This run uses the IHP SG13G2 PDK with a modified .lib file. The gates' delay, capacitance and power values were changed, so the results differ from those of the original IHP SG13G2. The other PDK files (.lef, .gds, wire RC) are unchanged.

[src/rtl/hrm_host_bridge.sv]
// Host-side bridge for the HRM-CPU byte interface.
//   - RX stream -> circular buffer -> CPU INBOX writes
//   - CPU OUTBOX -> TX ready/valid stream
//   - On request, walks the CPU dump port and streams a snapshot frame:
//     MARK, PC, R, IR, STATE, N_in, INBOX[0..N_in-1], N_out, OUTBOX[0..N_out-1]
// Optional build macro HOST_BRIDGE_DUMP_CSUM_EN appends a modulo-256 sum of
// every frame byte after the mark (counts included).
// Handshake: a TX byte transfers on a rising clk edge where o_tx_valid and
// i_tx_ready are both high; o_tx_data is held stable while o_tx_valid waits.
// The FSM state is the internal signal 'state' (typedef state_t).
module hrm_host_bridge #(
    parameter int          RX_DEPTH  = 4,
    parameter logic [7:0]  DUMP_MARK = 8'hFF
) (
    input  logic       clk,
    input  logic       i_rst_n,
    input  logic [7:0] i_rx_data,
    input  logic       i_rx_valid,
    output logic [7:0] o_tx_data,
    output logic       o_tx_valid,
    input  logic       i_tx_ready,
    output logic [7:0] o_cpu_in_data,
    output logic       o_cpu_in_wr,
    input  logic       i_cpu_in_full,
    input  logic [7:0] i_cpu_out_data,
    input  logic       i_cpu_out_empty,
    output logic       o_cpu_out_rd,
    output logic [2:0] o_dmp_chip_select,
    output logic [4:0] o_dmp_fifo_pos,
    input  logic [7:0] i_dmp_data,
    input  logic       i_dmp_valid,
    input  logic       i_dump_req,
    output logic       o_dump_busy,
    output logic       o_rx_drop
);
    localparam int AW = $clog2(RX_DEPTH);
    localparam logic [AW:0] PTR_ONE = 1;

    // Dump port selects; INBOX and OUTBOX are the CPU's two FIFOs.
    localparam logic [2:0] SEL_IN  = 3'd0;
    localparam logic [2:0] SEL_OUT = 3'd1;
    localparam logic [2:0] SEL_PC  = 3'd2;
    localparam logic [2:0] SEL_R   = 3'd4;
    localparam logic [2:0] SEL_IR  = 3'd5;
    localparam logic [2:0] SEL_ST  = 3'd6;

    typedef enum logic [2:0] {
        S_IDLE, S_ORD, S_OSEND, S_OGAP, S_DADDR, S_DSAMP, S_DSEND, S_DCNT
    } state_t;

    // Which part of the dump frame the FSM is currently producing.
    typedef enum logic [2:0] {
        P_MARK, P_REG, P_CNT_IN, P_DAT_IN, P_CNT_OUT, P_DAT_OUT, P_CSUM
    } phase_t;

    state_t     state, state_n;
    phase_t     phase, phase_n;
    logic [5:0] idx, idx_n;
    logic [5:0] cnt, cnt_n;
    logic [7:0] tx_n;
    logic [2:0] sel_n;
    logic [4:0] pos_n;
    logic       dump_pend;
    logic       dump_done;
    logic       frame_end;
`ifdef HOST_BRIDGE_DUMP_CSUM_EN
    logic [7:0] csum;
    logic       dump_start;
    logic       tx_accept;
`endif

    // ---------------- RX buffer ----------------
    logic [7:0]  rx_mem [RX_DEPTH];
    logic [AW:0] wr_ptr, rd_ptr;
    logic        rx_empty, rx_full, rx_push, rx_pop;

    assign rx_empty = (wr_ptr == rd_ptr);
    assign rx_full  = (wr_ptr[AW] != rd_ptr[AW]) && (wr_ptr[AW-1:0] == rd_ptr[AW-1:0]);
    assign rx_pop   = !rx_empty && !i_cpu_in_full && !o_dump_busy;
    assign rx_push  = i_rx_valid && (!rx_full || rx_pop);

    // RX storage: written on every accepted host byte.
    always_ff @(posedge clk) begin
        if (rx_push) rx_mem[wr_ptr[AW-1:0]] <= i_rx_data;
    end

    // RX pointers, registered INBOX write strobe and sticky overflow flag.
    always_ff @(posedge clk) begin
        if (!i_rst_n) begin
            wr_ptr        <= '0;
            rd_ptr        <= '0;
            o_cpu_in_wr   <= 1'b0;
            o_cpu_in_data <= 8'h00;
            o_rx_drop     <= 1'b0;
        end else begin
            if (rx_push) wr_ptr <= wr_ptr + PTR_ONE;
            if (rx_pop) begin
                rd_ptr        <= rd_ptr + PTR_ONE;
                o_cpu_in_data <= rx_mem[rd_ptr[AW-1:0]];
            end
            o_cpu_in_wr <= rx_pop;
            if (i_rx_valid && !rx_push) o_rx_drop <= 1'b1;
        end
    end

    // ---------------- TX / dump FSM ----------------
    assign o_cpu_out_rd = (state == S_ORD);
    assign o_tx_valid   = (state == S_OSEND) || (state == S_DSEND);
    assign o_dump_busy  = (state == S_DADDR) || (state == S_DSAMP) ||
                          (state == S_DSEND) || (state == S_DCNT);

    function automatic logic [2:0] reg_sel(input logic [1:0] i);
        case (i)
            2'd0:    return SEL_PC;
            2'd1:    return SEL_R;
            2'd2:    return SEL_IR;
            default: return SEL_ST;
        endcase
    endfunction

    // Pending snapshot request; requests that arrive mid-dump are ignored.
    always_ff @(posedge clk) begin
        if (!i_rst_n)                       dump_pend <= 1'b0;
        else if (dump_done)                 dump_pend <= 1'b0;
        else if (i_dump_req && !o_dump_busy) dump_pend <= 1'b1;
    end

`ifdef HOST_BRIDGE_DUMP_CSUM_EN
    // Running sum of frame bytes after the mark, excluding the sum itself.
    always_ff @(posedge clk) begin
        if (!i_rst_n || dump_start) csum <= 8'h00;
        else if (tx_accept && phase != P_MARK && phase != P_CSUM) csum <= csum + o_tx_data;
    end
`endif

    // State register plus the dump walker's datapath registers.
    always_ff @(posedge clk) begin
        if (!i_rst_n) begin
            state             <= S_IDLE;
            phase             <= P_MARK;
            idx               <= '0;
            cnt               <= '0;
            o_tx_data         <= 8'h00;
            o_dmp_chip_select <= SEL_PC;
            o_dmp_fifo_pos    <= 5'd0;
        end else begin
            state             <= state_n;
            phase             <= phase_n;
            idx               <= idx_n;
            cnt               <= cnt_n;
            o_tx_data         <= tx_n;
            o_dmp_chip_select <= sel_n;
            o_dmp_fifo_pos    <= pos_n;
        end
    end

    // Next-state and next-datapath logic for OUTBOX drain and dump walk.
    always_comb begin
        state_n   = state;
        phase_n   = phase;
        idx_n     = idx;
        cnt_n     = cnt;
        tx_n      = o_tx_data;
        sel_n     = o_dmp_chip_select;
        pos_n     = o_dmp_fifo_pos;
        dump_done = 1'b0;
        frame_end = 1'b0;
`ifdef HOST_BRIDGE_DUMP_CSUM_EN
        dump_start = 1'b0;
        tx_accept  = 1'b0;
`endif
        case (state)
            S_IDLE: begin
                if (dump_pend) begin
                    state_n = S_DADDR;
                    phase_n = P_MARK;
                    idx_n   = 6'd0;
`ifdef HOST_BRIDGE_DUMP_CSUM_EN
                    dump_start = 1'b1;
`endif
                end else if (!i_cpu_out_empty) begin
                    state_n = S_ORD;
                end
            end
            S_ORD: begin
                tx_n    = i_cpu_out_data;
                state_n = S_OSEND;
            end
            S_OSEND: if (i_tx_ready) state_n = S_OGAP;
            S_OGAP:  state_n = S_IDLE;
            S_DADDR: begin
                pos_n = 5'd0;
                case (phase)
                    P_REG:                sel_n = reg_sel(idx[1:0]);
                    P_CNT_IN, P_DAT_IN:   sel_n = SEL_IN;
                    P_CNT_OUT, P_DAT_OUT: sel_n = SEL_OUT;
                    default:              sel_n = o_dmp_chip_select;
                endcase
                if (phase == P_DAT_IN || phase == P_DAT_OUT) pos_n = idx[4:0];
                if (phase == P_CNT_IN || phase == P_CNT_OUT) begin
                    cnt_n   = 6'd0;
                    state_n = S_DCNT;
                end else begin
                    state_n = S_DSAMP;
                end
            end
            S_DSAMP: begin
                tx_n = (phase == P_MARK) ? DUMP_MARK : i_dmp_data;
`ifdef HOST_BRIDGE_DUMP_CSUM_EN
                if (phase == P_CSUM) tx_n = csum;
`endif
                state_n = S_DSEND;
            end
            S_DCNT: begin
                // Scan stops at the first empty slot or after slot 31.
                cnt_n = cnt + {5'd0, i_dmp_valid};
                if (i_dmp_valid && o_dmp_fifo_pos != 5'd31) begin
                    pos_n = o_dmp_fifo_pos + 5'd1;
                end else begin
                    tx_n    = {2'b00, cnt_n};
                    state_n = S_DSEND;
                end
            end
            S_DSEND: begin
                if (i_tx_ready) begin
`ifdef HOST_BRIDGE_DUMP_CSUM_EN
                    tx_accept = 1'b1;
`endif
                    state_n = S_DADDR;
                    case (phase)
                        P_MARK: begin
                            phase_n = P_REG;
                            idx_n   = 6'd0;
                        end
                        P_REG: begin
                            if (idx == 6'd3) phase_n = P_CNT_IN;
                            else             idx_n   = idx + 6'd1;
                        end
                        P_CNT_IN: begin
                            if (cnt == 6'd0) phase_n = P_CNT_OUT;
                            else begin
                                phase_n = P_DAT_IN;
                                idx_n   = 6'd0;
                            end
                        end
                        P_DAT_IN: begin
                            if (idx + 6'd1 == cnt) phase_n = P_CNT_OUT;
                            else                   idx_n   = idx + 6'd1;
                        end
                        P_CNT_OUT: begin
                            if (cnt == 6'd0) frame_end = 1'b1;
                            else begin
                                phase_n = P_DAT_OUT;
                                idx_n   = 6'd0;
                            end
                        end
                        P_DAT_OUT: begin
                            if (idx + 6'd1 == cnt) frame_end = 1'b1;
                            else                   idx_n     = idx + 6'd1;
                        end
                        default: frame_end = 1'b1;
                    endcase
                    if (frame_end) begin
`ifdef HOST_BRIDGE_DUMP_CSUM_EN
                        if (phase != P_CSUM) phase_n   = P_CSUM;
                        else                 dump_done = 1'b1;
`else
                        dump_done = 1'b1;
`endif
                    end
                    if (dump_done) begin
                        state_n = S_IDLE;
                        sel_n   = SEL_PC;
                        pos_n   = 5'd0;
                    end
                end
            end
            default: state_n = S_IDLE;
        endcase
    end
endmodule

[config.mk]
export PLATFORM = ihp-sg13g2
export DESIGN_NAME = hrm_host_bridge
export DESIGN_NICKNAME = d
export VERILOG_FILES = /design/src/rtl/hrm_host_bridge.sv
export SDC_FILE = /design/constraint.sdc
export NUM_CORES = 1
export LEC_CHECK = 0
export BUFFER_PORTS_ARGS = -buffer_cell sg13g2_buf_2
export CAP_MARGIN = 20
export CORE_MARGIN = 20
export CORE_UTILIZATION = 45
export CTS_CLUSTER_DIAMETER = 80
export CTS_CLUSTER_SIZE = 7
export DETAILED_ROUTE_END_ITERATION = 12
export LIB_FILES = /design/modified/sg13g2_stdcell_typ_1p20V_25C.lib
export PLACE_DENSITY = 0.65
export SYNTH_ARGS = -nofsm -noshare
export SYNTH_HDL_FRONTEND = slang
export SYNTH_SLANG_ARGS = --single-unit
export TNS_END_PERCENT = 100
[constraint.sdc]
create_clock -name clk -period 2.3 [get_ports clk]
set_clock_uncertainty 0.05 [all_clocks]
set_input_delay 0.115 -clock clk [delete_from_list [all_inputs] [get_ports clk]]
set_output_delay 0.115 -clock clk [all_outputs]
set_load 0.1 [all_outputs]
[ihp-sg13g2_excerpts/config.mk]
# From ihp-sg13g2/config.mk (excerpt)
# A value set with ?= is a default, which the design's own settings replace.
export DONT_USE_CELLS += \
sg13g2_lgcp_1 \
sg13g2_sighold \
sg13g2_slgcp_1 \
sg13g2_dfrbp_2
export CORE_MARGIN ?= 17.5
export PLACE_DENSITY ?= 0.65
export MIN_ROUTING_LAYER    ?= Metal2
export MAX_ROUTING_LAYER    ?= Metal5
[ihp-sg13g2_excerpts/tech.lef]
# From ihp-sg13g2/lef/sg13g2_tech.lef (excerpt)
LAYER Metal1
  TYPE ROUTING ;
  DIRECTION HORIZONTAL ;
  PITCH 0.42 ;
  WIDTH 0.16 ;
END Metal1
LAYER Metal2
  TYPE ROUTING ;
  DIRECTION VERTICAL ;
  PITCH 0.48 ;
  WIDTH 0.20 ;
END Metal2
LAYER Metal3
  TYPE ROUTING ;
  DIRECTION HORIZONTAL ;
  PITCH 0.42 ;
  WIDTH 0.20 ;
END Metal3
LAYER Metal4
  TYPE ROUTING ;
  DIRECTION VERTICAL ;
  PITCH 0.48 ;
  WIDTH 0.20 ;
END Metal4
LAYER Metal5
  TYPE ROUTING ;
  DIRECTION HORIZONTAL ;
  PITCH 0.42 ;
  WIDTH 0.20 ;
END Metal5
# From ihp-sg13g2/lef/sg13g2_stdcell.lef (excerpt)
SITE CoreSite
  CLASS CORE ;
  SIZE 0.48 BY 3.78 ;
END CoreSite
[ihp-sg13g2_excerpts/setRC.tcl]
# From ihp-sg13g2/setRC.tcl (excerpt)
# kohm/um and pF/um, for estimates until the routed wires are extracted.
set_layer_rc -layer Metal2 -resistance 2.53519E-03 -capacitance 1.69121E-04
set_layer_rc -layer Metal3 -resistance 1.54329E-03 -capacitance 1.82832E-04
set_layer_rc -layer Metal4 -resistance 6.31424E-04 -capacitance 1.66454E-04
set_layer_rc -layer Metal5 -resistance 6.84051E-04 -capacitance 8.57431E-05
set_wire_rc -signal -resistance 2.07259E-03 -capacitance 1.73072E-04
set_wire_rc -clock -resistance 2.48603E-03 -capacitance 1.44812E-04
[ihp-sg13g2_excerpts/modified/cells.lib]
/* modified .lib (not the original values) */
/* An excerpt, not the whole library; the values are the modified ones that the flow read. It holds,
   for a selection of cell families, the type with the most total area after synthesis of run 1.
   Some cells of the worst setup path after layout of run 1 are included. Delay tables are given for
   some arcs of that path, cut to the rows and columns near its slews and loads. Of an arc's
   conditions, only those that set its delay on the path are kept. The other tables are samples, cut
   to their first index points. Other cells, attributes and tables are omitted. */
/* /design/modified/sg13g2_stdcell_typ_1p20V_25C.lib (modified) */
library (sg13g2_stdcell_typ_1p20V_25C) {
  delay_model : table_lookup;
  capacitive_load_unit (1,pf);
  leakage_power_unit : "1pW";
  time_unit : "1ns";
  voltage_unit : "1V";
  nom_voltage : 1.2;
  power_lut_template (POWER_7x7ds1) {
    variable_1 : input_transition_time;
    variable_2 : total_output_net_capacitance;
  }
  lu_table_template (TIMING_DELAY_7x7ds1) {
    variable_1 : input_net_transition;
    variable_2 : total_output_net_capacitance;
  }
  power_lut_template (passive_POWER_7x1ds1) {
    variable_1 : input_transition_time;
  }
  cell (sg13g2_a21oi_1) {
    area : 9.072;
    cell_leakage_power : 128.214;
    pin (Y) {
      direction : "output";
      function : "!((A1*A2)+B1)";
      max_capacitance : 0.3;
    }
    pin (A1) {
      direction : "input";
      capacitance : 0.00304406;
    }
    pin (A2) {
      direction : "input";
      capacitance : 0.00307998;
    }
    pin (B1) {
      direction : "input";
      capacitance : 0.00290707;
    }
  }
  cell (sg13g2_a221oi_1) {
    area : 14.5152;
    pin (Y) {
      direction : "output";
      function : "!((A1*A2)+(B1*B2)+C1)";
      max_capacitance : 0.3;
      timing () {
        related_pin : "B2";
        timing_sense : negative_unate;
        timing_type : combinational;
        when : "(A1 * !A2 * B1 * !C1)";
        cell_rise (TIMING_DELAY_7x7ds1) {
          index_1 ("0.0966, 0.174, 0.3294");
          index_2 ("0.001, 0.0234, 0.039");
          values ( \
            "0.179872, 0.445619, 0.627232", \
            "0.207885, 0.48093, 0.662764", \
            "0.250878, 0.549105, 0.734276" \
          );
        }
      }
    }
    pin (A1) {
      direction : "input";
      capacitance : 0.00299622;
    }
    pin (A2) {
      direction : "input";
      capacitance : 0.00303249;
    }
    pin (B1) {
      direction : "input";
      capacitance : 0.00295378;
    }
    pin (B2) {
      direction : "input";
      capacitance : 0.0030508;
    }
    pin (C1) {
      direction : "input";
      capacitance : 0.00288446;
    }
  }
  cell (sg13g2_and2_1) {
    area : 9.072;
    cell_leakage_power : 132.106;
    pin (X) {
      direction : "output";
      function : "(A*B)";
      max_capacitance : 0.3;
    }
    pin (A) {
      direction : "input";
      capacitance : 0.00241543;
    }
    pin (B) {
      direction : "input";
      capacitance : 0.00240931;
    }
  }
  cell (sg13g2_and4_1) {
    area : 14.5152;
    pin (X) {
      direction : "output";
      function : "(A*B*C*D)";
      max_capacitance : 0.3;
      timing () {
        related_pin : "C";
        timing_sense : positive_unate;
        timing_type : combinational;
        cell_rise (TIMING_DELAY_7x7ds1) {
          index_1 ("0.0966, 0.174, 0.3294");
          index_2 ("0.0234, 0.039, 0.0648");
          values ( \
            "0.311836, 0.369089, 0.460291", \
            "0.340468, 0.397876, 0.489471", \
            "0.38725, 0.445103, 0.537113" \
          );
        }
      }
    }
    pin (A) {
      direction : "input";
      capacitance : 0.00225128;
    }
    pin (B) {
      direction : "input";
      capacitance : 0.002371;
    }
    pin (C) {
      direction : "input";
      capacitance : 0.00236663;
    }
    pin (D) {
      direction : "input";
      capacitance : 0.00237419;
    }
  }
  cell (sg13g2_buf_1) {
    area : 7.2576;
    cell_leakage_power : 187.539;
    pin (X) {
      direction : "output";
      function : "A";
      max_capacitance : 0.3;
      timing () {
        related_pin : "A";
        timing_sense : positive_unate;
        timing_type : combinational;
        cell_rise (TIMING_DELAY_7x7ds1) {
          index_1 ("0.0966, 0.174");
          index_2 ("0.0234, 0.039, 0.0648");
          values ( \
            "0.164151, 0.212163, 0.291159", \
            "0.187857, 0.235777, 0.314907" \
          );
        }
      }
    }
    pin (A) {
      direction : "input";
      capacitance : 0.00199178;
    }
  }
  cell (sg13g2_dfrbpq_1) {
    area : 48.9888;
    cell_leakage_power : 581.988;
    pin (Q) {
      direction : "output";
      function : "IQ";
      max_capacitance : 0.3;
      timing () {
        related_pin : "CLK";
        timing_sense : non_unate;
        timing_type : rising_edge;
        cell_rise (TIMING_DELAY_7x7ds1) {
          index_1 ("0.0186, 0.0966");
          index_2 ("0.0234, 0.039");
          values ( \
            "0.208263, 0.24898", \
            "0.24412, 0.284946" \
          );
        }
      }
    }
    pin (CLK) {
      direction : "input";
      capacitance : 0.00282507;
      internal_power () {
        rise_power (passive_POWER_7x1ds1) {
          index_1 ("0.0186, 0.0966");
          values ( \
            "0.00751182, 0.00724914" \
          );
        }
      }
    }
    pin (D) {
      direction : "input";
      capacitance : 0.00144801;
    }
    pin (RESET_B) {
      direction : "input";
      capacitance : 0.00518839;
    }
    ff (IQ,IQN) {
      clear : "RESET_B'";
      clocked_on : "CLK";
      next_state : "D";
    }
  }
  cell (sg13g2_inv_1) {
    area : 5.4432;
    cell_leakage_power : 69.9336;
    pin (Y) {
      direction : "output";
      function : "!(A)";
      max_capacitance : 0.3;
      timing () {
        related_pin : "A";
        timing_sense : negative_unate;
        timing_type : combinational;
        cell_rise (TIMING_DELAY_7x7ds1) {
          index_1 ("0.0186, 0.0966");
          index_2 ("0.001, 0.0234");
          values ( \
            "0.0166574, 0.0687665", \
            "0.0322651, 0.103177" \
          );
        }
      }
    }
    pin (A) {
      direction : "input";
      capacitance : 0.00355564;
    }
  }
  cell (sg13g2_mux2_1) {
    area : 18.144;
    cell_leakage_power : 381.825;
    pin (X) {
      direction : "output";
      function : "(!S*A0)+(S*A1)";
      max_capacitance : 0.3;
      timing () {
        related_pin : "A0";
        timing_sense : positive_unate;
        timing_type : combinational;
        cell_rise (TIMING_DELAY_7x7ds1) {
          index_1 ("0.0186, 0.0966");
          index_2 ("0.001, 0.0234, 0.039");
          values ( \
            "0.103424, 0.195873, 0.253983", \
            "0.149915, 0.242799, 0.301036" \
          );
        }
      }
      internal_power () {
        related_pin : "S";
        rise_power (POWER_7x7ds1) {
          index_1 ("0.0186, 0.0966, 0.174");
          index_2 ("0.001, 0.0234, 0.039");
          values ( \
            "0.0061722, 0.00643101, 0.00644971", \
            "0.00611009, 0.00635578, 0.00639549", \
            "0.00608888, 0.00628642, 0.0063283" \
          );
        }
      }
    }
    pin (A0) {
      direction : "input";
      capacitance : 0.00336447;
    }
    pin (A1) {
      direction : "input";
      capacitance : 0.00349038;
    }
    pin (S) {
      direction : "input";
      capacitance : 0.00611088;
    }
  }
  cell (sg13g2_nand2_1) {
    area : 7.2576;
    cell_leakage_power : 151.117;
    pin (Y) {
      direction : "output";
      function : "!(A*B)";
      max_capacitance : 0.3;
    }
    pin (A) {
      direction : "input";
      capacitance : 0.00323224;
    }
    pin (B) {
      direction : "input";
      capacitance : 0.00333549;
    }
  }
  cell (sg13g2_nand4_1) {
    area : 10.8864;
    pin (Y) {
      direction : "output";
      function : "!(A*B*C*D)";
      max_capacitance : 0.3;
      timing () {
        related_pin : "D";
        timing_sense : negative_unate;
        timing_type : combinational;
        cell_fall (TIMING_DELAY_7x7ds1) {
          index_1 ("0.174, 0.3294");
          index_2 ("0.001, 0.0234, 0.039");
          values ( \
            "0.115115, 0.285227, 0.397564", \
            "0.138766, 0.322154, 0.437316" \
          );
        }
      }
    }
    pin (A) {
      direction : "input";
      capacitance : 0.00321555;
    }
    pin (B) {
      direction : "input";
      capacitance : 0.00337158;
    }
    pin (C) {
      direction : "input";
      capacitance : 0.00339256;
    }
    pin (D) {
      direction : "input";
      capacitance : 0.00335926;
    }
  }
  cell (sg13g2_nor2_1) {
    area : 7.2576;
    cell_leakage_power : 87.8989;
    pin (Y) {
      direction : "output";
      function : "!(A+B)";
      max_capacitance : 0.3;
    }
    pin (A) {
      direction : "input";
      capacitance : 0.00294946;
    }
    pin (B) {
      direction : "input";
      capacitance : 0.00283149;
    }
  }
  cell (sg13g2_nor4_1) {
    area : 10.8864;
    pin (Y) {
      direction : "output";
      function : "!(A+B+C+D)";
      max_capacitance : 0.3;
      timing () {
        related_pin : "A";
        timing_sense : negative_unate;
        timing_type : combinational;
        cell_rise (TIMING_DELAY_7x7ds1) {
          index_1 ("0.0186, 0.0966");
          index_2 ("0.001, 0.0234");
          values ( \
            "0.0984895, 0.325212", \
            "0.119987, 0.347372" \
          );
        }
      }
    }
    pin (A) {
      direction : "input";
      capacitance : 0.00289715;
    }
    pin (B) {
      direction : "input";
      capacitance : 0.00291291;
    }
    pin (C) {
      direction : "input";
      capacitance : 0.00288316;
    }
    pin (D) {
      direction : "input";
      capacitance : 0.00274761;
    }
  }
  cell (sg13g2_o21ai_1) {
    area : 9.072;
    cell_leakage_power : 131.706;
    pin (Y) {
      direction : "output";
      function : "!((A1+A2)*B1)";
      max_capacitance : 0.3;
      timing () {
        related_pin : "A1";
        timing_sense : negative_unate;
        timing_type : combinational;
        cell_fall (TIMING_DELAY_7x7ds1) {
          index_1 ("0.0966, 0.174");
          index_2 ("0.001, 0.0234");
          values ( \
            "0.101033, 0.243646", \
            "0.124043, 0.284691" \
          );
        }
      }
      internal_power () {
        related_pin : "B1";
        rise_power (POWER_7x7ds1) {
          index_1 ("0.0186, 0.0966");
          index_2 ("0.001, 0.0234");
          values ( \
            "0.00115651, 0.00150723", \
            "0.00105178, 0.00134604" \
          );
        }
      }
    }
    pin (A1) {
      direction : "input";
      capacitance : 0.00340527;
    }
    pin (A2) {
      direction : "input";
      capacitance : 0.00337401;
    }
    pin (B1) {
      direction : "input";
      capacitance : 0.00324173;
    }
  }
  cell (sg13g2_or2_1) {
    area : 9.072;
    cell_leakage_power : 104.554;
    pin (X) {
      direction : "output";
      function : "(A+B)";
      max_capacitance : 0.3;
      timing () {
        related_pin : "A";
        timing_sense : positive_unate;
        timing_type : combinational;
        cell_rise (TIMING_DELAY_7x7ds1) {
          index_1 ("0.0186, 0.0966");
          index_2 ("0.001, 0.0234, 0.039");
          values ( \
            "0.0501664, 0.108883, 0.147539", \
            "0.0832421, 0.142425, 0.181127" \
          );
        }
      }
    }
    pin (A) {
      direction : "input";
      capacitance : 0.00313531;
    }
    pin (B) {
      direction : "input";
      capacitance : 0.00291734;
    }
  }
  cell (sg13g2_tiehi) {
    area : 7.2576;
    cell_leakage_power : 90.5831;
    pin (L_HI) {
      direction : "output";
      function : "1";
    }
  }
  cell (sg13g2_xnor2_1) {
    area : 14.5152;
    cell_leakage_power : 237.616;
    pin (Y) {
      direction : "output";
      function : "!(A^B)";
      max_capacitance : 0.3;
      timing () {
        related_pin : "A";
        timing_sense : non_unate;
        timing_type : combinational;
        cell_fall (TIMING_DELAY_7x7ds1) {
          index_1 ("0.174, 0.3294");
          index_2 ("0.001, 0.0234, 0.039");
          values ( \
            "0.114171, 0.252764, 0.333467", \
            "0.145041, 0.315556, 0.405491" \
          );
        }
      }
    }
    pin (A) {
      direction : "input";
      capacitance : 0.00657749;
    }
    pin (B) {
      direction : "input";
      capacitance : 0.00595332;
    }
  }
}
(results with the modified .lib)
# The excerpt's cells in the synthesized netlist of run 1
# synth_cell_usage
cell,count,area_um2
dfrbpq_1,83,4066.1
mux2_1,39,707.6
o21ai_1,48,435.5
a21oi_1,46,417.3
nor2_1,51,370.1
nand2_1,40,290.3
buf_1,33,239.5
xnor2_1,15,217.7
and2_1,15,136.1
inv_1,17,92.5
nand4_1,8,87.1
nor4_1,7,76.2
and4_1,5,72.6
a221oi_1,4,58.1
or2_1,5,45.4
tiehi,1,7.3
other types (20),108,1523.8
total,525,8843.0

# Slew, load and delay along the final worst setup path of run 1
# With extracted wires. A load is pins plus wire; the timer also models wire resistance, so a delay can differ from the table's value at that load.
# layout_launch
kind,register to register
launch_clk_at_ns,0.3092
# layout_path_arcs
cell,arc,edge_in_out,input_wire_delay_ns,input_transition_ns,load_pF,arc_delay_ns,t_out_ns
dfrbpq_1,CLK to Q,rise to rise,0.0000,0.0308,0.0321,0.2363,0.5455
and4_1,C to X,rise to rise,0.0004,0.1273,0.0336,0.3603,0.9062
xnor2_1,A to Y,rise to fall,0.0002,0.1922,0.0049,0.1424,1.0488
nor4_1,A to Y,fall to rise,0.0000,0.0764,0.0184,0.2905,1.3394
nand4_1,D to Y,rise to fall,0.0002,0.3000,0.0082,0.1924,1.5320
a221oi_1,B2 to Y,fall to rise,0.0001,0.1290,0.0028,0.2127,1.7448
buf_1,A to X,rise to rise,0.0000,0.1482,0.0341,0.2126,1.9574
o21ai_1,A1 to Y,rise to fall,0.0002,0.1593,0.0051,0.1487,2.1062
o21ai_1,B1 to Y,fall to rise,0.0000,0.0876,0.0046,0.0862,2.1924
# layout_path_end
arrival_ns,2.1925
t_required_ns,2.4157
slack_ns,0.2232

(results with the modified .lib)
==> flow_summary_export.csv, run 1 <==
group,metric,value,unit
outcome,status,"finished with violations",
outcome,violations,"fanout limit",
sta,finalSetupViolCount,0,
setup_path,endpoint_kind,"flip-flop",
setup_path,reg2reg_slack,220,ps
sta,drv_fanout,1,
synth,yosysTopAreaCell,"dfrbpq_1",
setup_path,start_kind,"flip-flop",
drt,dr.pass1.iters,4,
floorplan,die_h,180.2,um
floorplan,num_tap_cells,0,
place,port_buffers,60,
power,power.density,366.2,mW/mm^2
global_routing,grt_use_metal4,0.08230,%
synth,ys.flop_type,"dfrbpq_1",
place,dp_hpwl,12460,um
synth,synthMuxAreaShare,11.45,%
clock_tree,cts_setup_buffers,0,
floorplan,coreArea,0.01901,mm^2
setup_path,critPathMaxFanout,7,
synth,netlist_area,0.008843,mm^2
sta,tightestPinTransition,596.8,ps
clock_tree,cts_root_buffer,"buf_8",
min_path,min_path_type,"in2reg",
floorplan,dieArea,0.03247,mm^2
sta,hold_viol_final,0,
place,gp_congestion,0.5189,
setup_path,cp_common_cell,"o21ai_1",
synth,synth_top_cell_area_share,45.98,%
setup_path,path_delay_family,"simple AND/OR/NAND/NOR gates",
drt,ant_nets,0,
final_layout,fillers,1079,
sta,setup_tns,0,ps
clock_tree,cts_max_path_buffers,2,
setup_path,worstSetupPathType,"reg2reg",
setup_path,crit_buf_inv,1,
drt,drtIter0Drc,221,
final_layout,drive_above_1_share,14.20,%
clock_tree,numCtsBuffers,17,
clock_tree,clock-sinks,83,
synth,synth.area.top_cells,"dfrbpq_1 (46%), mux2_1 (8.0%), o21ai_1 (4.9%)",
synth,yosysWarnings,1,
power,leakagePower,880.8,nW
power,irDropWorstVdd,6113,uV
final_layout,area_delta_synth_final,19.90,%
floorplan,ios,61,
synth,synth_xor_xnor_area_share,3.447,%
clock_tree,htreeDepth,4,
setup_path,critPathMaxStageDelay,360,ps
final_layout,final_nets,704,
global_routing,grt_pass1_wl,25940,um
synth,avgSynthCellArea,16.84,um^2
drt,totalWireLength,16500,um
sta,relSlewSlack,76.20,%
global_routing,grt_overflow,0,
setup_path,cp.arrival,2190,ps
global_routing,grtUsageTotal,6.874,%
synth,yosys.area_share.simple,18.67,%
final_layout,finish.instance_area,0.01060,mm^2
clock_tree,post_cts_resized,0,
synth,synth_seq_area_share,45.98,%
synth,yosysMostFrequentCell,"dfrbpq_1",
global_routing,top_usage_layer,"Metal2",
place,placedInstanceArea,0.009600,mm^2
drt,vias,4013,
global_routing,grt_pass1_vias,3994,
floorplan,die_w,180.2,um
synth,synth_compound_area_share,12.00,%
setup_path,critPathSlowestCell,"and4_1",
setup_path,critPathRequiredTime,2420,ps
global_routing,antenna_found_initial,0,
drt,avgViaCountPerCell,5.876,
synth,synth_cells,525,
synth,synth_comb_area_leader,"simple AND/OR/NAND/NOR gates",
final_layout,n_antenna_cell,0,
clock_tree,path_clk_slew,30,ps
clock_tree,cts_tree,"built",
global_routing,metal3_usage,10.61,%
setup_path,path_cells,"and4_1 > xnor2_1 > nor4_1 > nand4_1 > a221oi_1 > buf_1 > o21ai_1 > o21ai_1",
floorplan,initial_utilization,46.53,%
synth,synth_seq_cells,83,
synth,synth_common_cells,"dfrbpq_1 (83), nor2_1 (51), o21ai_1 (48)",
clock_tree,clk_latency,310,ps
drt,routedWlPerCell,24.16,um
floorplan,rows,36,
global_routing,grt_max_degree,17,
sta,finalCritPeriodShare,90.30,%
synth,ys_types,36,
sta,rsz0062_at_grt,"false",
drt,drc_errors,0,
global_routing,use_metal2,17.63,%
sta,maxSlewViolCount,0,
sta,final.min_clock_period,2077,ps
run,drv_cap,0,
sta,max_freq,481.5,MHz
-- worst paths after layout --
kind	start	cells after the start	end
worst max-delay path	idx[2]$_SDFFE_PN0P_	8	idx[3]$_SDFFE_PN0P_
worst min-delay path	i_rx_data[1]	2	rx_mem[1][1]$_DFFE_PP_
worst max register to register	idx[2]$_SDFFE_PN0P_	8	idx[3]$_SDFFE_PN0P_
worst min register to register	o_tx_data[3]$_SDFFE_PN0P_	2	o_tx_data[3]$_SDFFE_PN0P_
-- cell families after synthesis --
| logic type | count (synthesis) |
|---|---|
| compound gates | 111 |
| simple gates | 191 |
| flops | 83 |
| xor+xnor | 21 |
| buf+inv | 71 |
| mux | 47 |
| other cells | 1 |
-- flip-flops by register name, summed over array words and instances, names as in the netlist --
signal             flops
rx_mem                32
o_cpu_in_data          8
o_tx_data              8
cnt                    6
idx                    6
o_dmp_fifo_pos         5
o_dmp_chip_select      3
phase                  3
rd_ptr                 3
state                  3
wr_ptr                 3
dump_pend              1
o_cpu_in_wr            1
o_rx_drop              1
-- per-stage QoR --
step	setup slack (ps)	utilization (%)	total power (W)	hold slack, ps	instances
after floorplan	356.6	-	0.002170	196.9	607
after global placement	342.0	50.51	0.002311	216.5	649
after detailed placement	289.8	50.51	0.002329	223.8	649
after CTS	259.7	55.61	0.003916	1.925	681
after global routing	108.5	55.78	0.004045	9.971	683
final	223.2	55.78	0.003883	27.25	683
-- layer usage --
layer   routed length (um)  part of all wire (%)  up-vias
Metal3                7089                    43       87
Metal2                8769                    53     1832
Metal4                 640                   3.9        0
Metal5                   0                     0        -
Metal1                   -                     -     2094
-- layout make-up --
class	instances	area, um^2	share of cell area [%]
tie	83	602.4	5.681
inverter	18	99.79	0.9411
sequential	83	4066	38.35
timing repair buffer	99	867.3	8.179
clock buffer	30	938.0	8.847
multi-input combinational	370	4030	38.00
-- where the power goes --
part | switching (W) | internal, W
logic | 0.000455 | 0.000219
registers | 0.000106 | 0.00154
clock network | 0.000479 | 0.00108
total | 0.00104 | 0.00284
-- layout by cell type (no fill, tap or decap), drive strengths merged --
master,n
inv,18
and4,6
nor2,51
buf,125
nand3,14
and3,2
nand4,8
a22oi,9
nand2b,20
xor2,6
dfrbpq,83
a221oi,4
o21ai,48
xnor2,15
mux4,8
a21o,3
nor3,10
nand3b,2
dlygate4sd3,4
nand2,41
or2,5
nor4,7
a21oi,47
nor2b,10
tiehi,83
mux2,39
and2,15
-- repair_timing --
action                                  4_1_cts  5_1_grt
endpoints found under the hold margin         3        5
endpoints found under the setup margin        0        0
hold buffers                                  2        2
No activity file was read; power rests on OpenSTA's default activity.
==> run 2, diff against run 1 <==
Settings changed: SETUP_SLACK_MARGIN from default to 0.3.
(results with the modified .lib)
==> run 2 against run 1 <==
The flow still finishes with violations (fanout limit); sequential cell count did not move; sequential share of layout area fell by 0.15 points; register-to-register slack improved by 170 ps.
==> flow_summary_export.csv, run 2 (synthesis results as in run 1) <==
group,metric,value,unit
outcome,status,"finished with violations",
outcome,violations,"fanout limit",
final_layout,final-seq-area,0.004068,mm^2
global_routing,antenna_found_initial,0,
floorplan,dieArea,0.03247,mm^2
global_routing,grtUsageTotal,6.874,%
sta,hold_viol_final,0,
drt,ant_nets,0,
final_layout,fillers,1079,
drt,routedWlPerCell,24.04,um
sta,drv_fanout,1,
clock_tree,cts_max_path_buffers,2,
sta,setup_tns,0,ps
global_routing,grt_pass1_vias,3997,
drt,totalWireLength,16520,um
setup_path,worstSetupPathType,"reg2reg",
final_layout,drive_above_1_share,14.85,%
clock_tree,htreeDepth,4,
floorplan,num_tap_cells,0,
clock_tree,clock-sinks,83,
run,drv_cap,0,
floorplan,coreArea,0.01901,mm^2
sta,rsz0062_at_grt,"true",
floorplan,die_h,180.2,um
setup_path,cp.arrival,2060,ps
place,port_buffers,60,
power,power.density,364.6,mW/mm^2
clock_tree,clk_latency,310,ps
final_layout,mostFrequentLayoutCell,"tiehi",
drt,drtIter0Drc,262,
min_path,hold_depth,2,
clock_tree,cts_root_buffer,"buf_8",
drt,dr.pass1.iters,4,
clock_tree,cts_tree,"built",
setup_path,critPathMaxFanout,6,
global_routing,grt_overflow,0,
power,irDropWorstVdd,6113,uV
final_layout,multi_input_area,0.004042,mm^2
place,gp_congestion,0.5189,
clock_tree,numCtsBuffers,17,
global_routing,grt_max_degree,17,
floorplan,ios,61,
floorplan,initial_utilization,46.53,%
sta,final.min_clock_period,1910,ps
setup_path,critPathRequiredTime,2450,ps
power,power.total,0.003883,W
floorplan,rows,36,
drt,drc_errors,0,
drt,avgViaCountPerCell,5.821,
final_layout,area_delta_synth_final,20.43,%
sta,max_freq,523.5,MHz
drt,vias,3999,
sta,relSlewSlack,76.20,%
sta,tightestPinTransition,596.8,ps
global_routing,grt_pass1_wl,25940,um
final_layout,largest_reg_flops,32,
setup_path,endpoint_kind,"flip-flop",
setup_path,start_kind,"flip-flop",
place,dp_hpwl,12460,um
final_layout,layout_common_cells,"tiehi (83), dfrbpq_1 (82), buf_2 (64), nor2_1 (51), o21ai_1 (48)",
sta,maxSlewViolCount,0,
final_layout,final_nets,708,
setup_path,ff2ff_path_depth,8,
floorplan,die_w,180.2,um
sta,finalCritPeriodShare,83.05,%
min_path,min_path_type,"in2reg",
setup_path,reg2reg_slack,390,ps
final_layout,n_antenna_cell,0,
power,leakagePower,876.0,nW
clock_tree,path_clk_slew,30,ps
sta,finalSetupViolCount,0,
run 2: cell types whose count changed in the layout (fill, tap and decap cells not counted):
cell,change
dfrbpq_1,-1
buf_2,+2
and4_2,+1
buf_1,+2
nor4_1,-1
and4_1,-1
dfrbpq_2,+1
nor4_2,+1
run 2: layer usage:
metal	global-route usage, %	routed length [um]	vias up
Metal1	-	-	2100
Metal2	17.63	8759	1810
Metal3	10.61	7080	89
Metal4	0.08230	677	0
Metal5	0	0	-
run 2: cell type report:
type / instances / share of cell area (%)
flip-flops and latches: 83 / 38.19
multi-input cells: 370 / 37.96
clock buffers: 30 / 8.808
repair buffers: 103 / 8.450
tie cells: 83 / 5.656
inverters: 18 / 0.9370
run 2: worst max-delay path, stage by stage (launching register included):
cell	delay, ps
dfrbpq_1	240
xnor2_1	180
mux2_1	260
o21ai_1	190
buf_2	150
and4_1	210
o21ai_1	130
nand2b_2	180
mux2_1	220
run 2: per-stage QoR:
stage / cell area, um^2 / setup slack, ps / util (%) / cells / hold WS, ps
2_1_floorplan: 9439 / 356.6 / - / 607 / 196.9
3_3_place_gp: 9600 / 342.0 / 50.51 / 649 / 216.5
3_5_place_dp: 9600 / 289.8 / 50.51 / 649 / 223.8
4_1_cts: 10580 / 347.8 / 55.68 / 681 / 1.925
5_1_grt: 10650 / 294.2 / 56.03 / 687 / 9.971
6_report: 10650 / 389.8 / 56.03 / 687 / 27.77
run 2: power by group:
| part | internal [W] | switching (W) |
|---|---|---|
| Clock | 0.00108 | 0.000479 |
| Sequential | 0.00154 | 0.000105 |
| Combinational | 0.000221 | 0.000455 |
| Total | 0.00284 | 0.00104 |
run 2: path summary, 6_finish.rpt:
check / from / to
min reg2reg: o_tx_data[3]$_SDFFE_PN0P_ / o_tx_data[3]$_SDFFE_PN0P_
max: cnt[2]$_SDFFE_PN0P_ / o_dmp_fifo_pos[0]$_SDFFE_PN0P_
max reg2reg: cnt[2]$_SDFFE_PN0P_ / o_dmp_fifo_pos[0]$_SDFFE_PN0P_
min: i_rx_data[1] / rx_mem[1][1]$_DFFE_PP_
run 2: timing repair:
item	CTS	global route
setup buffers	0	4
endpoints found under the hold margin	3	5
gates resized for setup	2	2
pin swaps	0	3
setup endpoints to repair	6	10
hold buffers	2	2
==> run 3, diff against run 2 <==
Settings changed: ABC_AREA from default to 1.
Clock period 2.3 ns to 1.8 ns, I/O delays scaled along.
(results with the modified .lib)
==> run 3 against run 2 <==
The flow still finishes with violations (fanout limit); area after synthesis down 4.2%; via count rose by 11%; register-to-register slack hardly changed; sequential share of layout area shrank 0.058 points; final cell count grew 19%; critical endpoint is now o_dmp_fifo_pos[4]$_SDFFE_PN0P_; highest routed layer unchanged.
==> flow_summary_export.csv, run 3 <==
group,metric,value,unit
sta,finalSetupViolCount,0,
final_layout,finish.instance_area,0.01069,mm^2
sta,maxSlewViolCount,0,
synth,avgSynthCellArea,14.36,um^2
synth,synth.area.top_cells,"dfrbpq_1 (48%), nor2_1 (12%), nor3_1 (7.8%)",
final_layout,drive_above_1_share,18.70,%
power,irDropWorstVdd,8571,uV
final_layout,fin_cells,818,
floorplan,initial_utilization,46.80,%
sta,drv_fanout,1,
final_layout,fillers,1008,
synth,synth_seq_area_share,48.01,%
drt,avgViaCountPerCell,5.447,
power,power.total,0.005706,W
synth,synth_common_cells,"nor2_1 (136), dfrbpq_1 (83), nor3_1 (73)",
final_layout,area_delta_synth_final,26.22,%
clock_tree,htreeDepth,4,
global_routing,grt_pass1_vias,4247,
final_layout,layout_common_cells,"nor2_1 (133), tiehi (83), dfrbpq_1 (77), nor3_1 (73), buf_2 (66)",
synth,yosysMostFrequentCell,"nor2_1",
synth,yosysWarnings,1,
setup_path,endpoint_kind,"flip-flop",
global_routing,grt_overflow,0,
synth,synth_cells,590,
sta,rsz0062_at_grt,"false",
setup_path,start_kind,"flip-flop",
drt,ant_nets,0,
clock_tree,clock-sinks,83,
outcome,status,"finished with violations",
place,placed_cells,730,
drt,drtIter0Drc,247,
global_routing,grt_pass1_wl,26110,um
sta,tightestPinTransition,382.8,ps
floorplan,dieArea,0.03140,mm^2
global_routing,grtUsageTotal,7.231,%
floorplan,num_tap_cells,0,
min_path,min_path_type,"in2reg",
place,gp_congestion,0.4934,
place,placedInstanceArea,0.009453,mm^2
sta,max_freq,703.0,MHz
sta,finalCritPeriodShare,79.03,%
setup_path,critPathMaxStageDelay,210,ps
setup_path,cp_common_cell,"nor3_2",
clock_tree,cts_root_buffer,"buf_4",
drt,vias,4456,
synth,netlist_area,0.008470,mm^2
clock_tree,clk_latency,360,ps
clock_tree,cts_tree,"built",
floorplan,die_w,177.2,um
final_layout,mostFrequentLayoutCell,"nor2_1",
setup_path,critPathRequiredTime,1990,ps
drt,routedWlPerCell,20.96,um
final_layout,n_antenna_cell,0,
sta,hold_viol_final,0,
synth,synth_top_cell_area_share,48.01,%
place,pre_cts_ws,215.1,ps
place,port_buffers,60,
power,leakagePower,772.6,nW
setup_path,worstSetupPathType,"reg2reg",
synth,ys_types,29,
clock_tree,numCtsBuffers,17,
drt,dr.pass1.iters,4,
global_routing,antenna_found_initial,0,
sta,final.min_clock_period,1423,ps
drt,drc_errors,0,
final_layout,final_nets,837,
outcome,violations,"fanout limit",
synth,synth_seq_cells,83,
power,power.density,533.7,mW/mm^2
sta,relSlewSlack,84.73,%
setup_path,critPathMaxFanout,6,
setup_path,critPathSlowestCell,"dfrbpq_1",
place,dp_hpwl,13210,um
synth,yosysTopAreaCell,"dfrbpq_1",
sta,setup_tns,0,ps
sta,fin_ws,377.5,ps
setup_path,cp.arrival,1610,ps
clock_tree,path_clk_slew,40,ps
global_routing,grt_max_degree,17,
floorplan,die_h,177.2,um
setup_path,path_cells,"nand3_1 > nor3_2 > nand2_1 > nand2_2 > nand2_2 > nand2_2 > nor3_2 > nor3_2 > buf_1 > nor3_1 > nor3_2",
run,drv_cap,0,
floorplan,rows,35,
clock_tree,cts_max_path_buffers,2,
synth,ys.flop_type,"dfrbpq_1",
floorplan,coreArea,0.01810,mm^2
final_layout,largest_reg_flops,32,
drt,totalWireLength,17150,um
floorplan,ios,61,
## run 3: changes by cell type in the layout (fill, tap and decap cells not counted), moves of 23 or more
cell    delta
inv_1     +40
nor2_1    +82
nor2_2    +23
mux2_1    -39
buf_1     +24
nor3_1    +63
## run 3: kinds of logic after synthesis
logic type	count (synthesis)	share of synthesized area (%)
compound gates	105	12.04
xor+xnor	5	0.8569
buf+inv	91	8.440
flops	83	48.01
other cells	1	0.08569
simple gates	305	30.57
## run 3: routing by layer
layer | wire (um) | vias to the layer above | track usage (%)
Metal3 | 6625 | 109 | 10.21
Metal2 | 9905 | 1980 | 19.63
Metal5 | 0 | - | 0
Metal1 | - | 2367 | -
Metal4 | 618 | 0 | 0.2623
## run 3: power breakdown
part | total, W | switching (W) | internal (W)
Clock | 0.00133 | 0.000511 | 0.000818
Combinational | 0.00201 | 0.00155 | 0.000456
Sequential | 0.00237 | 0.000239 | 0.00213
## run 3: path summary, 6_finish.rpt
| check | from | to | slack (ps) | depth (start not counted) |
|---|---|---|---|---|
| worst min-delay path | i_cpu_out_data[4] | o_tx_data[4]$_SDFFE_PN0P_ | 20 | 3 |
| worst min register to register | o_tx_data[0]$_SDFFE_PN0P_ | o_tx_data[0]$_SDFFE_PN0P_ | 240 | 2 |
| worst max-delay path | idx[2]$_SDFFE_PN0P_ | o_dmp_fifo_pos[4]$_SDFFE_PN0P_ | 380 | 11 |
| worst max register to register | idx[2]$_SDFFE_PN0P_ | o_dmp_fifo_pos[4]$_SDFFE_PN0P_ | 380 | 11 |
## run 3: what timing repair did
action / 4_1_cts / 5_1_grt
gates resized for setup: 3 / 8
endpoints found under the setup margin: 11 / 33
pin swaps: 3 / 15
endpoints found under the hold margin: 47 / 0
setup buffers: 2 / 37
hold buffers: 17 / 0
## run 3: layout make-up
type	count	area [um^2]	share of cell area, %
tie	83	602.4	5.635
timing repair buffer	143	1361	12.73
sequential	83	4077	38.14
clock buffer	32	595.1	5.567
inverter	62	353.8	3.310
multi-input combinational	415	3701	34.62
## run 3: per-stage QoR
step | util [%] | hold slack, ps
floorplan | - | 148.0
global placement | 52.23 | 219.8
detailed placement | 52.23 | 223.4
CTS | 57.28 | 7.493
global route | 59.07 | 7.663
finish | 59.07 | 23.34
## run 3: worst max-delay path, delay by kind of cell, from the launching register on
family                 cells  cell delay (ps)
DFF                        1              210
buffers and inverters      1              140
and+or+nand+nor           10              900
